--- src/rtl/k12a_uart_io.sv ---
// k12a I/O-bus responder: 8N1 UART with TX/RX FIFOs, status/control/divisor
// registers and a registered wake level that releases the core from HALT.
module k12a_uart_io #(
  parameter int          FIFO_DEPTH  = 4,
  parameter logic [7:0]  DEFAULT_DIV = 8'd3
) (
  input  logic       clock,
  input  logic       reset,
  input  logic [2:0] io_addr,
  input  logic       io_load_n,
  input  logic       io_store_n,
  input  logic [7:0] data_in,
  output logic [7:0] data_out,
  output logic       data_out_en,
  input  logic       rxd,
  output logic       txd,
  output logic       wake,
  output logic [1:0] o_dbg_tx_state,
  output logic [1:0] o_dbg_rx_state
);

  localparam int AW = $clog2(FIFO_DEPTH);

  typedef enum logic [1:0] {ST_IDLE, ST_START, ST_DATA, ST_STOP} uart_state_t;

  // Bus protocol: each strobe is a one-cycle request that is always accepted
  // (no back-pressure). A store wins over a simultaneous load's pop.
  logic w_store, w_load;
  logic w_wr_tx, w_wr_stat, w_wr_ctrl, w_wr_div;
  assign w_store   = ~io_store_n;
  assign w_load    = ~io_load_n & io_store_n;
  assign w_wr_tx   = w_store && (io_addr == 3'd0);
  assign w_wr_stat = w_store && (io_addr == 3'd2);
  assign w_wr_ctrl = w_store && (io_addr == 3'd3);
  assign w_wr_div  = w_store && (io_addr == 3'd4);

  logic [7:0] r_div;
  logic [1:0] r_ctrl;
  logic       r_overrun, r_frame_err, r_wake;

  // ---------------- TX path ----------------
  uart_state_t r_tx_state;
  logic [7:0]  r_tx_mem [FIFO_DEPTH];
  logic [AW:0] r_tx_wp, r_tx_rp;
  logic [7:0]  r_tx_sh, r_tx_cnt, r_tx_div;
  logic [2:0]  r_tx_bit;
  logic        r_txd;
  logic        w_tx_empty, w_tx_full, w_tx_pop, w_tx_push, w_tx_idle;

  assign w_tx_empty = (r_tx_wp == r_tx_rp);
  assign w_tx_full  = (r_tx_wp[AW] != r_tx_rp[AW]) && (r_tx_wp[AW-1:0] == r_tx_rp[AW-1:0]);
  assign w_tx_pop   = ~w_tx_empty && ((r_tx_state == ST_IDLE) ||
                      ((r_tx_state == ST_STOP) && (r_tx_cnt == r_tx_div)));
  assign w_tx_push  = w_wr_tx && (~w_tx_full || w_tx_pop);
  assign w_tx_idle  = w_tx_empty && (r_tx_state == ST_IDLE);

  always_ff @(posedge clock) begin
    if (w_tx_push) r_tx_mem[r_tx_wp[AW-1:0]] <= data_in;
  end

  always_ff @(posedge clock) begin
    if (reset) begin
      r_tx_state <= ST_IDLE;
      r_txd      <= 1'b1;
      r_tx_wp    <= '0;
      r_tx_rp    <= '0;
      r_tx_sh    <= 8'h00;
      r_tx_cnt   <= 8'h00;
      r_tx_div   <= 8'h00;
      r_tx_bit   <= 3'd0;
    end else begin
      if (w_tx_push) r_tx_wp <= r_tx_wp + 1'b1;
      // A pop starts a new frame, either from IDLE or straight out of STOP.
      if (w_tx_pop) begin
        r_tx_rp    <= r_tx_rp + 1'b1;
        r_tx_sh    <= r_tx_mem[r_tx_rp[AW-1:0]];
        r_tx_div   <= r_div;
        r_tx_cnt   <= 8'h00;
        r_tx_state <= ST_START;
        r_txd      <= 1'b0;
      end else begin
        case (r_tx_state)
          ST_START: begin
            if (r_tx_cnt == r_tx_div) begin
              r_tx_cnt   <= 8'h00;
              r_tx_bit   <= 3'd0;
              r_txd      <= r_tx_sh[0];
              r_tx_sh    <= {1'b0, r_tx_sh[7:1]};
              r_tx_state <= ST_DATA;
            end else begin
              r_tx_cnt <= r_tx_cnt + 8'd1;
            end
          end
          ST_DATA: begin
            if (r_tx_cnt == r_tx_div) begin
              r_tx_cnt <= 8'h00;
              if (r_tx_bit == 3'd7) begin
                r_txd      <= 1'b1;
                r_tx_state <= ST_STOP;
              end else begin
                r_tx_bit <= r_tx_bit + 3'd1;
                r_txd    <= r_tx_sh[0];
                r_tx_sh  <= {1'b0, r_tx_sh[7:1]};
              end
            end else begin
              r_tx_cnt <= r_tx_cnt + 8'd1;
            end
          end
          ST_STOP: begin
            if (r_tx_cnt == r_tx_div) r_tx_state <= ST_IDLE;
            else                      r_tx_cnt   <= r_tx_cnt + 8'd1;
          end
          default: ;
        endcase
      end
    end
  end

  // ---------------- RX path ----------------
  uart_state_t r_rx_state;
  logic [7:0]  r_rx_mem [FIFO_DEPTH];
  logic [AW:0] r_rx_wp, r_rx_rp;
  logic [7:0]  r_rx_sh, r_rx_cnt, r_rx_div;
  logic [2:0]  r_rx_bit;
  logic        r_rx_s1, r_rx_s2, r_rx_prev;
  logic        w_rx_empty, w_rx_full, w_rx_fall, w_rx_stop_ev;
  logic        w_rx_good, w_rx_bad, w_rx_pop, w_rx_push, w_ovr_set;
  logic [7:0]  w_rx_half;

  assign w_rx_empty   = (r_rx_wp == r_rx_rp);
  assign w_rx_full    = (r_rx_wp[AW] != r_rx_rp[AW]) && (r_rx_wp[AW-1:0] == r_rx_rp[AW-1:0]);
  assign w_rx_fall    = r_rx_prev & ~r_rx_s2;
  assign w_rx_half    = {1'b0, r_rx_div[7:1]} + {7'b0, r_rx_div[0]};
  assign w_rx_stop_ev = (r_rx_state == ST_STOP) && (r_rx_cnt == r_rx_div);
  assign w_rx_good    = w_rx_stop_ev & r_rx_s2;
  assign w_rx_bad     = w_rx_stop_ev & ~r_rx_s2;
  assign w_rx_pop     = w_load && (io_addr == 3'd1) && ~w_rx_empty;
  assign w_rx_push    = w_rx_good && (~w_rx_full || w_rx_pop);
  assign w_ovr_set    = w_rx_good && w_rx_full && ~w_rx_pop;

  always_ff @(posedge clock) begin
    if (w_rx_push) r_rx_mem[r_rx_wp[AW-1:0]] <= r_rx_sh;
  end

  always_ff @(posedge clock) begin
    if (reset) begin
      r_rx_s1    <= 1'b1;
      r_rx_s2    <= 1'b1;
      r_rx_prev  <= 1'b1;
      r_rx_state <= ST_IDLE;
      r_rx_wp    <= '0;
      r_rx_rp    <= '0;
      r_rx_sh    <= 8'h00;
      r_rx_cnt   <= 8'h00;
      r_rx_div   <= 8'h00;
      r_rx_bit   <= 3'd0;
    end else begin
      r_rx_s1   <= rxd;
      r_rx_s2   <= r_rx_s1;
      r_rx_prev <= r_rx_s2;
      if (w_rx_push) r_rx_wp <= r_rx_wp + 1'b1;
      if (w_rx_pop)  r_rx_rp <= r_rx_rp + 1'b1;
      case (r_rx_state)
        ST_IDLE: begin
          if (w_rx_fall) begin
            r_rx_state <= ST_START;
            r_rx_cnt   <= 8'h00;
            r_rx_div   <= r_div;
          end
        end
        ST_START: begin
          if (r_rx_cnt == w_rx_half) begin
            r_rx_cnt   <= 8'h00;
            r_rx_bit   <= 3'd0;
            r_rx_state <= r_rx_s2 ? ST_IDLE : ST_DATA;
          end else begin
            r_rx_cnt <= r_rx_cnt + 8'd1;
          end
        end
        ST_DATA: begin
          if (r_rx_cnt == r_rx_div) begin
            r_rx_cnt <= 8'h00;
            r_rx_sh  <= {r_rx_s2, r_rx_sh[7:1]};
            if (r_rx_bit == 3'd7) r_rx_state <= ST_STOP;
            else                  r_rx_bit   <= r_rx_bit + 3'd1;
          end else begin
            r_rx_cnt <= r_rx_cnt + 8'd1;
          end
        end
        ST_STOP: begin
          if (r_rx_cnt == r_rx_div) r_rx_state <= ST_IDLE;
          else                      r_rx_cnt   <= r_rx_cnt + 8'd1;
        end
        default: r_rx_state <= ST_IDLE;
      endcase
    end
  end

  // ---------------- registers, flags, wake ----------------
  always_ff @(posedge clock) begin
    if (reset) begin
      r_div       <= DEFAULT_DIV;
      r_ctrl      <= 2'b00;
      r_overrun   <= 1'b0;
      r_frame_err <= 1'b0;
      r_wake      <= 1'b0;
    end else begin
      // Hardware set beats a software clear in the same cycle.
      if (w_ovr_set)                     r_overrun   <= 1'b1;
      else if (w_wr_stat && data_in[3])  r_overrun   <= 1'b0;
      if (w_rx_bad)                      r_frame_err <= 1'b1;
      else if (w_wr_stat && data_in[4])  r_frame_err <= 1'b0;
      if (w_wr_ctrl) r_ctrl <= data_in[1:0];
      if (w_wr_div)  r_div  <= data_in;
      r_wake <= (r_ctrl[0] & ~w_rx_empty) | (r_ctrl[1] & w_tx_idle);
    end
  end

  always_comb begin
    data_out = 8'h00;
    if (!io_load_n) begin
      case (io_addr)
        3'd1:    data_out = w_rx_empty ? 8'h00 : r_rx_mem[r_rx_rp[AW-1:0]];
        3'd2:    data_out = {3'b000, r_frame_err, r_overrun, w_rx_empty, w_tx_idle, w_tx_full};
        3'd3:    data_out = {6'b000000, r_ctrl};
        3'd4:    data_out = r_div;
        default: data_out = 8'h00;
      endcase
    end
  end

  assign data_out_en    = ~io_load_n;
  assign txd            = r_txd;
  assign wake           = r_wake;
  assign o_dbg_tx_state = r_tx_state;
  assign o_dbg_rx_state = r_rx_state;

endmodule

--- config.mk ---
export PLATFORM = ihp-sg13g2
export DESIGN_NAME = k12a_uart_io
export DESIGN_NICKNAME = d
export VERILOG_FILES = /design/src/rtl/k12a_uart_io.sv
export SDC_FILE = /design/constraint.sdc
export NUM_CORES = 1
export LEC_CHECK = 0
export BUFFER_PORTS_ARGS = -buffer_cell sg13g2_buf_2
export CORE_MARGIN = 24
export CORE_UTILIZATION = 62
export CTS_BUF_LIST = sg13g2_buf_4
export CTS_CLUSTER_SIZE = 6
export DETAILED_ROUTE_END_ITERATION = 8
export GPL_TIMING_DRIVEN = 0
export PLACE_DENSITY = 0.83
export RECOVER_POWER = 100
export SLEW_MARGIN = 25
export SYNTH_ARGS = -nofsm -noshare
export SYNTH_HDL_FRONTEND = slang
export SYNTH_SLANG_ARGS = --single-unit
--- constraint.sdc ---
create_clock -name clock -period 1.89 [get_ports clock]
set_input_delay 0.0945 -clock clock [delete_from_list [all_inputs] [get_ports clock]]
set_output_delay 0.0945 -clock clock [all_outputs]
set_load 0.05 [all_outputs]
==> results of run 1 <==
## layer usage
layer / share of wire [%] / global-route usage (%)
Metal4: 3.0 / 0.0338
Metal2: 51 / 21.1
Metal5: 0 / 0
Metal3: 46 / 14.4
## logic make-up after synthesis
| logic type | after synthesis | share of synthesized area [%] |
|---|---|---|
| buffers and inverters | 74 | 3.75 |
| other | 1 | 0.0512 |
| multiplexers | 93 | 14.2 |
| XOR/XNOR | 49 | 5.02 |
| flip-flops | 155 | 53.6 |
| AO/OA/AOI/OAI | 91 | 6.15 |
| AND/OR/NAND/NOR | 285 | 17.3 |
## timing repair
item                       in CTS  in global routing
setup buffers                   0                  3
hold buffers                   10                  0
pin swaps                       0                  2
setup endpoints to repair      11                 56
resized for setup               4                 12
cloned                          0                  0
hold endpoints to repair       44                  0
## final cells by class
class / instances / area (um^2) / share of cell area (%)
timing repair buffer: 68 / 637 / 3.82
clock inverter: 5 / 27.2 / 0.163
buffer: 51 / 397 / 2.38
sequential: 155 / 7600 / 45.6
multi-input combinational: 518 / 6060 / 36.3
clock buffer: 49 / 711 / 4.27
tie: 155 / 1120 / 6.75
inverter: 22 / 122 / 0.729
## path summary, 6_finish.rpt
path,endpoint,slack [ns],cells past startpoint
hold reg to reg,r_rx_s2,0.30,1
setup reg to reg,r_tx_mem[1][6],0.12,9
setup / recovery,r_tx_mem[1][6],0.12,9
hold / removal,r_rx_rp[1],0.06,5
## power by group
part           switching (uW)  internal, uW  total (uW)
logic                     742           599        1340
registers                92.1          4740        4840
clock network             798           953        1750
total                    1630          6300        7930
## sequential cells by signal, indices dropped and copies added, names as in the netlist, 2 cells and up, named ones only
register / flops
r_div: 8
r_tx_mem: 32
r_ctrl: 2
r_rx_sh: 8
r_tx_bit: 3
r_rx_wp: 3
r_rx_mem: 32
r_tx_wp: 3
r_rx_bit: 3
r_tx_sh: 8
o_dbg_rx_state: 2
r_rx_cnt: 8
r_tx_div: 8
o_dbg_tx_state: 2
r_tx_rp: 3
r_rx_rp: 3
r_rx_div: 8
r_tx_cnt: 8
## metrics by stage
stage	total power, uW	setup TNS (ns)	utilization [%]	hold slack, ns
2_1_floorplan	5820	0	-	0.200
3_3_place_gp	6080	0	69.9	0.258
3_5_place_dp	6160	-0.491	70.8	0.263
4_1_cts	7910	0	74.9	0.0420
5_1_grt	8240	0	75.0	0.0572
6_report	7930	0	75.0	0.0610
## layout by cell type, fill, tap and decap left out, drive strengths merged, types with 2 or more instances in the layout
master / n
buf: 158
tiehi: 155
dfrbpq: 155
nand2: 85
mux2: 77
nor2: 66
a21oi: 53
xnor2: 32
nor3: 28
inv: 27
nand3: 23
o21ai: 19
xor2: 17
nand2b: 17
mux4: 16
nand4: 14
a22oi: 13
nor2b: 10
dlygate4sd3: 10
nor4: 10
and2: 8
nand3b: 8
and4: 7
or2: 5
a21o: 5
or3: 2
## worst max-delay path, stage by stage, from the launching register on
cell and delay [ns]:
dfrbpq_1 0.17, buf_2 0.11, xnor2_1 0.14, nand3_1 0.22, o21ai_1 0.21, nand2_1 0.16, nand3_1 0.08, buf_1 0.10
buf_1 0.25, mux2_1 0.22
==> flow_metrics.tcl, run 1 <==
set metrics [dict create \
    synthDistinctLibCells 31 \
    crit_path_max_fanout 8 \
    rsz0062_at_grt "false" \
    stdcell_area_mm2 0.0167 \
    tritoncts "done" \
    dpl.cell_count 957 \
    die_area_mm2 0.0397 \
    nets 1036 \
    ctsHtreeMaxLevel 5 \
    post-synth-top-area-fraction_pct 53.6 \
    powerDensity_mw_per_mm2 476 \
    fp-row-count 39 \
    routed_wire_length_per_instance_um 24.5 \
    status "complete, but fails checks" \
    clk-insertion-delay-late_ns 0.40 \
    viasPerCell 5.80 \
    root_buffer "buf_4" \
    grt_start_max_net_pins 17 \
    fill_cells 961 \
    worstPathArrival_ns 2.05 \
    final-setup-viol-count 0 \
    yosys_warnings 1 \
    initial_core_util_pct 63.8 \
    route.vias.total 5935 \
    wl_mm 25.1 \
    grt_pass1_wl_mm 39.7 \
    drcViolationCount 0 \
    worst_slack_ns 0.119 \
    layoutNonFillerInstCount 1023 \
    synth.yosys.seq_area_share_pct 53.6 \
    failed_checks "fanout limit" \
    floorplan.die.height_um 199 \
    critical_path_sink_type "flip-flop" \
    final_min_period_over_clock_period_pct 93.7 \
    finClkSkew_ns 0.0147 \
    clock_path_buffers 3 \
    post_dp_cell_area_mm2 0.0157 \
    netlist_instances 748 \
    dieWidth_um 199 \
    tap_cells 0 \
    quantity_of_i_o_buffers_inserted_on_ports 27 \
    grt_usage_pct 8.71 \
    max_cap_viol_count 0 \
    synth.largest_area_cell "dfrbpq_1" \
    synth-main-ff-cell "dfrbpq_1" \
    max-slew-margin-rel_pct 78.6 \
    finalWeightedCongestion 0.511 \
    setup.worst_path.start "r_tx_wp[0]" \
    ys_top_cells_by_area "dfrbpq_1 (54%), mux2_1 (9.9%), nand2_1 (4.4%), mux4_1 (4.3%), a21oi_1 (3.4%)" \
    cts.sink_count 155 \
    worstHoldPathType "input pin to flip-flop" \
    fanout_violations 1 \
    timing_worst_setup_path_type "flip-flop to flip-flop" \
    leakage_uw 0.428 \
    routed_length_on_metal4_um 745 \
    holdCritStartpoint "io_load_n" \
    synth.most_common_cell "dfrbpq_1" \
    io_pins 31 \
    postSynthAreaPerCell_um2 18.9 \
    detail_route.iter0.violations 391 \
    cts_inserted_buffers 49 \
    yosys-top-cells-count "dfrbpq_1 (155), nand2_1 (85), mux2_1 (77), nor2_1 (66), a21oi_1 (53)" \
    aggregate_global_routing_overflow 0 \
    metal2_wirelength_mm 12.8 \
    diodes 0 \
    placement.setup.worst_slack_ns -0.0804 \
    drt_pass1_iterations 4 \
    worstMarginPinSlew_ns 0.538 \
    timing_max_transition_violations_final 0 \
    drtAntennaViolNets 0 \
    grt_antenna_before_repair 0 \
    post-route-min-period_ns 1.77 \
    final_hold_viol_count 0 \
    worstReg2RegStart "r_tx_wp[0]" \
    critPathRequiredTime_ns 2.17 \
    core-area_mm2 0.0222 \
    vias_in_the_first_global_route 6103 \
    clk_pin_slew_worst_paths_ns 0.04 \
    share_of_cells_above_drive_strength_1_pct 8.60 \
    number_of_storage_elements_in_the_synthesis_netlist 155 \
    detailedPlacementHpwl_mm 18.4 \
    metal3_wl_post_dr_mm 11.5 \
    cell_area_after_technology_mapping_mm2 0.0142 \
    max_freq_mhz 565 \
    ir_worst_vdd_v 0.00946 \
    cp-start-kind "flip-flop" \
    synthToLayoutAreaGrowth_pct 17.6 \
]
No activity file was read; power rests on OpenSTA's default activity.
==> run 2: changes to the inputs <==
--- a/config.mk
+++ b/config.mk
@@ -12,7 +12,7 @@
 export CTS_CLUSTER_SIZE = 6
 export DETAILED_ROUTE_END_ITERATION = 8
 export GPL_TIMING_DRIVEN = 0
-export PLACE_DENSITY = 0.83
+export PLACE_DENSITY = 0.95
 export RECOVER_POWER = 100
 export SLEW_MARGIN = 25
 export SYNTH_ARGS = -nofsm -noshare
==> flow_metrics.tcl, run 2 (synthesis results as in run 1) <==
set metrics [dict create \
    metal2_wirelength_mm 15.9 \
    grt_start_max_net_pins 17 \
    timing_worst_setup_path_type "flip-flop to output port" \
    share_of_cells_above_drive_strength_1_pct 9.98 \
    tap_cells 0 \
    aggregate_global_routing_overflow 0 \
    worstMarginPinSlew_ns 0.500 \
    final-setup-viol-count 3 \
    placement.setup.worst_slack_ns -0.142 \
    failed_checks "fanout limit, setup timing" \
    quantity_of_i_o_buffers_inserted_on_ports 27 \
    metal3_wl_post_dr_mm 14.0 \
    worstRegToRegCells 8 \
    worstPathArrival_ns 1.82 \
    fp-row-count 39 \
    detailedPlacementHpwl_mm 19.4 \
    powerDensity_mw_per_mm2 490 \
    drt_pass1_iterations 5 \
    worstHoldPathType "input pin to flip-flop" \
    max_cap_viol_count 0 \
    post-route-min-period_ns 1.91 \
    finClkSkew_ns 0.0236 \
    nets 1045 \
    status "complete, but fails checks" \
    cts.sink_count 155 \
    critical_path_sink_type "output port" \
    crit_path_max_fanout 8 \
    synthToLayoutAreaGrowth_pct 18.7 \
    initial_core_util_pct 63.8 \
    rsz0062_at_grt "true" \
    leakage_uw 0.461 \
    routed_wire_length_per_instance_um 34.9 \
    cts_inserted_buffers 49 \
    grt_usage_pct 11.1 \
    route.vias.total 7261 \
    layout_common_cells "tiehi (155), dfrbpq_1 (153), nand2_1 (85), mux2_1 (77), buf_1 (76)" \
    max_freq_mhz 523 \
    wl_mm 36.0 \
    critPathRequiredTime_ns 1.80 \
    viasPerCell 7.04 \
    dieWidth_um 199 \
    io_pins 31 \
    grt_pass1_wl_mm 49.5 \
    min_delay_path_depth 5 \
    vias_in_the_first_global_route 6677 \
    total_power_uw 8250 \
    cp-start-kind "flip-flop" \
    tritoncts "done" \
    ir_worst_vdd_v 0.00899 \
    final_min_period_over_clock_period_pct 101 \
    worst_slack_ns -0.0223 \
    die_area_mm2 0.0397 \
    grt_antenna_before_repair 0 \
    clk_pin_slew_worst_paths_ns 0.05 \
    drcViolationCount 0 \
    floorplan.die.height_um 199 \
    clk-insertion-delay-late_ns 0.40 \
    clock_path_buffers 3 \
    diodes 0 \
    timing_max_transition_violations_final 0 \
    drtAntennaViolNets 0 \
    routed_length_on_metal4_mm 5.82 \
    fanout_violations 1 \
    detail_route.iter0.violations 974 \
    ctsHtreeMaxLevel 5 \
    root_buffer "buf_4" \
    max-slew-margin-rel_pct 80.1 \
    finalWeightedCongestion 0.513 \
    final_hold_viol_count 0 \
    commonest_non_fill_non_tap_cell_in_the_layout "tiehi" \
    core-area_mm2 0.0222 \
]
run 2: changes by cell type in the layout (fill, tap and decap cells not counted), moves of 2 or more:
cell / previous run / this run
buf_8: 1 / 3
nor4_1: 9 / 7
nor4_2: 1 / 3
buf_2: 31 / 37
nor2_1: 65 / 63
nor2_2: 1 / 3
run 2: worst paths after layout:
kind              startpoint        endpoint  slack (ns)
setup / recovery  r_rx_wp[2]     data_out[5]       -0.02
hold / removal    io_store_n     r_frame_err        0.12
setup reg to reg  r_tx_wp[0]  r_tx_mem[0][6]        0.06
hold reg to reg      r_rx_s1         r_rx_s2        0.32
run 2: routing by layer:
metal | GRT usage (%) | share of wire, %
Metal5 | 0 | 0.64
Metal4 | 2.42 | 16
Metal3 | 15.8 | 39
Metal2 | 27.8 | 44
run 2: power by group:
group	internal, uW	switching (uW)
logic	633	866
registers	4740	107
clock network	957	952
run 2: timing repair:
action                                  in CTS  in global routing
setup buffers                                0                 12
hold buffers                                10                  0
endpoints found under the setup margin      13                 60
hold endpoints to repair                    43                  0
resized for setup                            8                 20
pin swaps                                    0                 11
run 2: layout make-up:
| cell class | count | area (um^2) |
|---|---|---|
| inverters | 22 | 122 |
| plain buffers | 51 | 408 |
| clock buffers | 49 | 711 |
| fillers | 768 | 5390 |
| multi-input cells | 518 | 6090 |
| flip-flops and latches | 155 | 7600 |
| tie cells | 155 | 1120 |
| clock inverters | 5 | 27.2 |
| repair buffers | 77 | 742 |
run 2: stage by stage:
step	hold slack (ns)	TNS, ns	cells	util, %	area (um^2)
final	0.125	-0.0524	1032	75.7	16800
after global routing	0.0837	-0.439	1032	75.7	16800
after CTS	0.0882	0	1020	74.9	16600
after detailed placement	0.272	-1.11	957	70.8	15700
after global placement	0.259	0	929	69.9	15500
after floorplan	0.200	0	902	-	15300
run 2: worst max-delay path, cell delays in order, from the launching register on:
cell and delay, ns:
dfrbpq_1 0.23, xor2_1 0.25, nor3_2 0.12, nor4_2 0.12, buf_2 0.12, buf_2 0.13, a22oi_1 0.16, nor2_2 0.12
buf_4 0.16
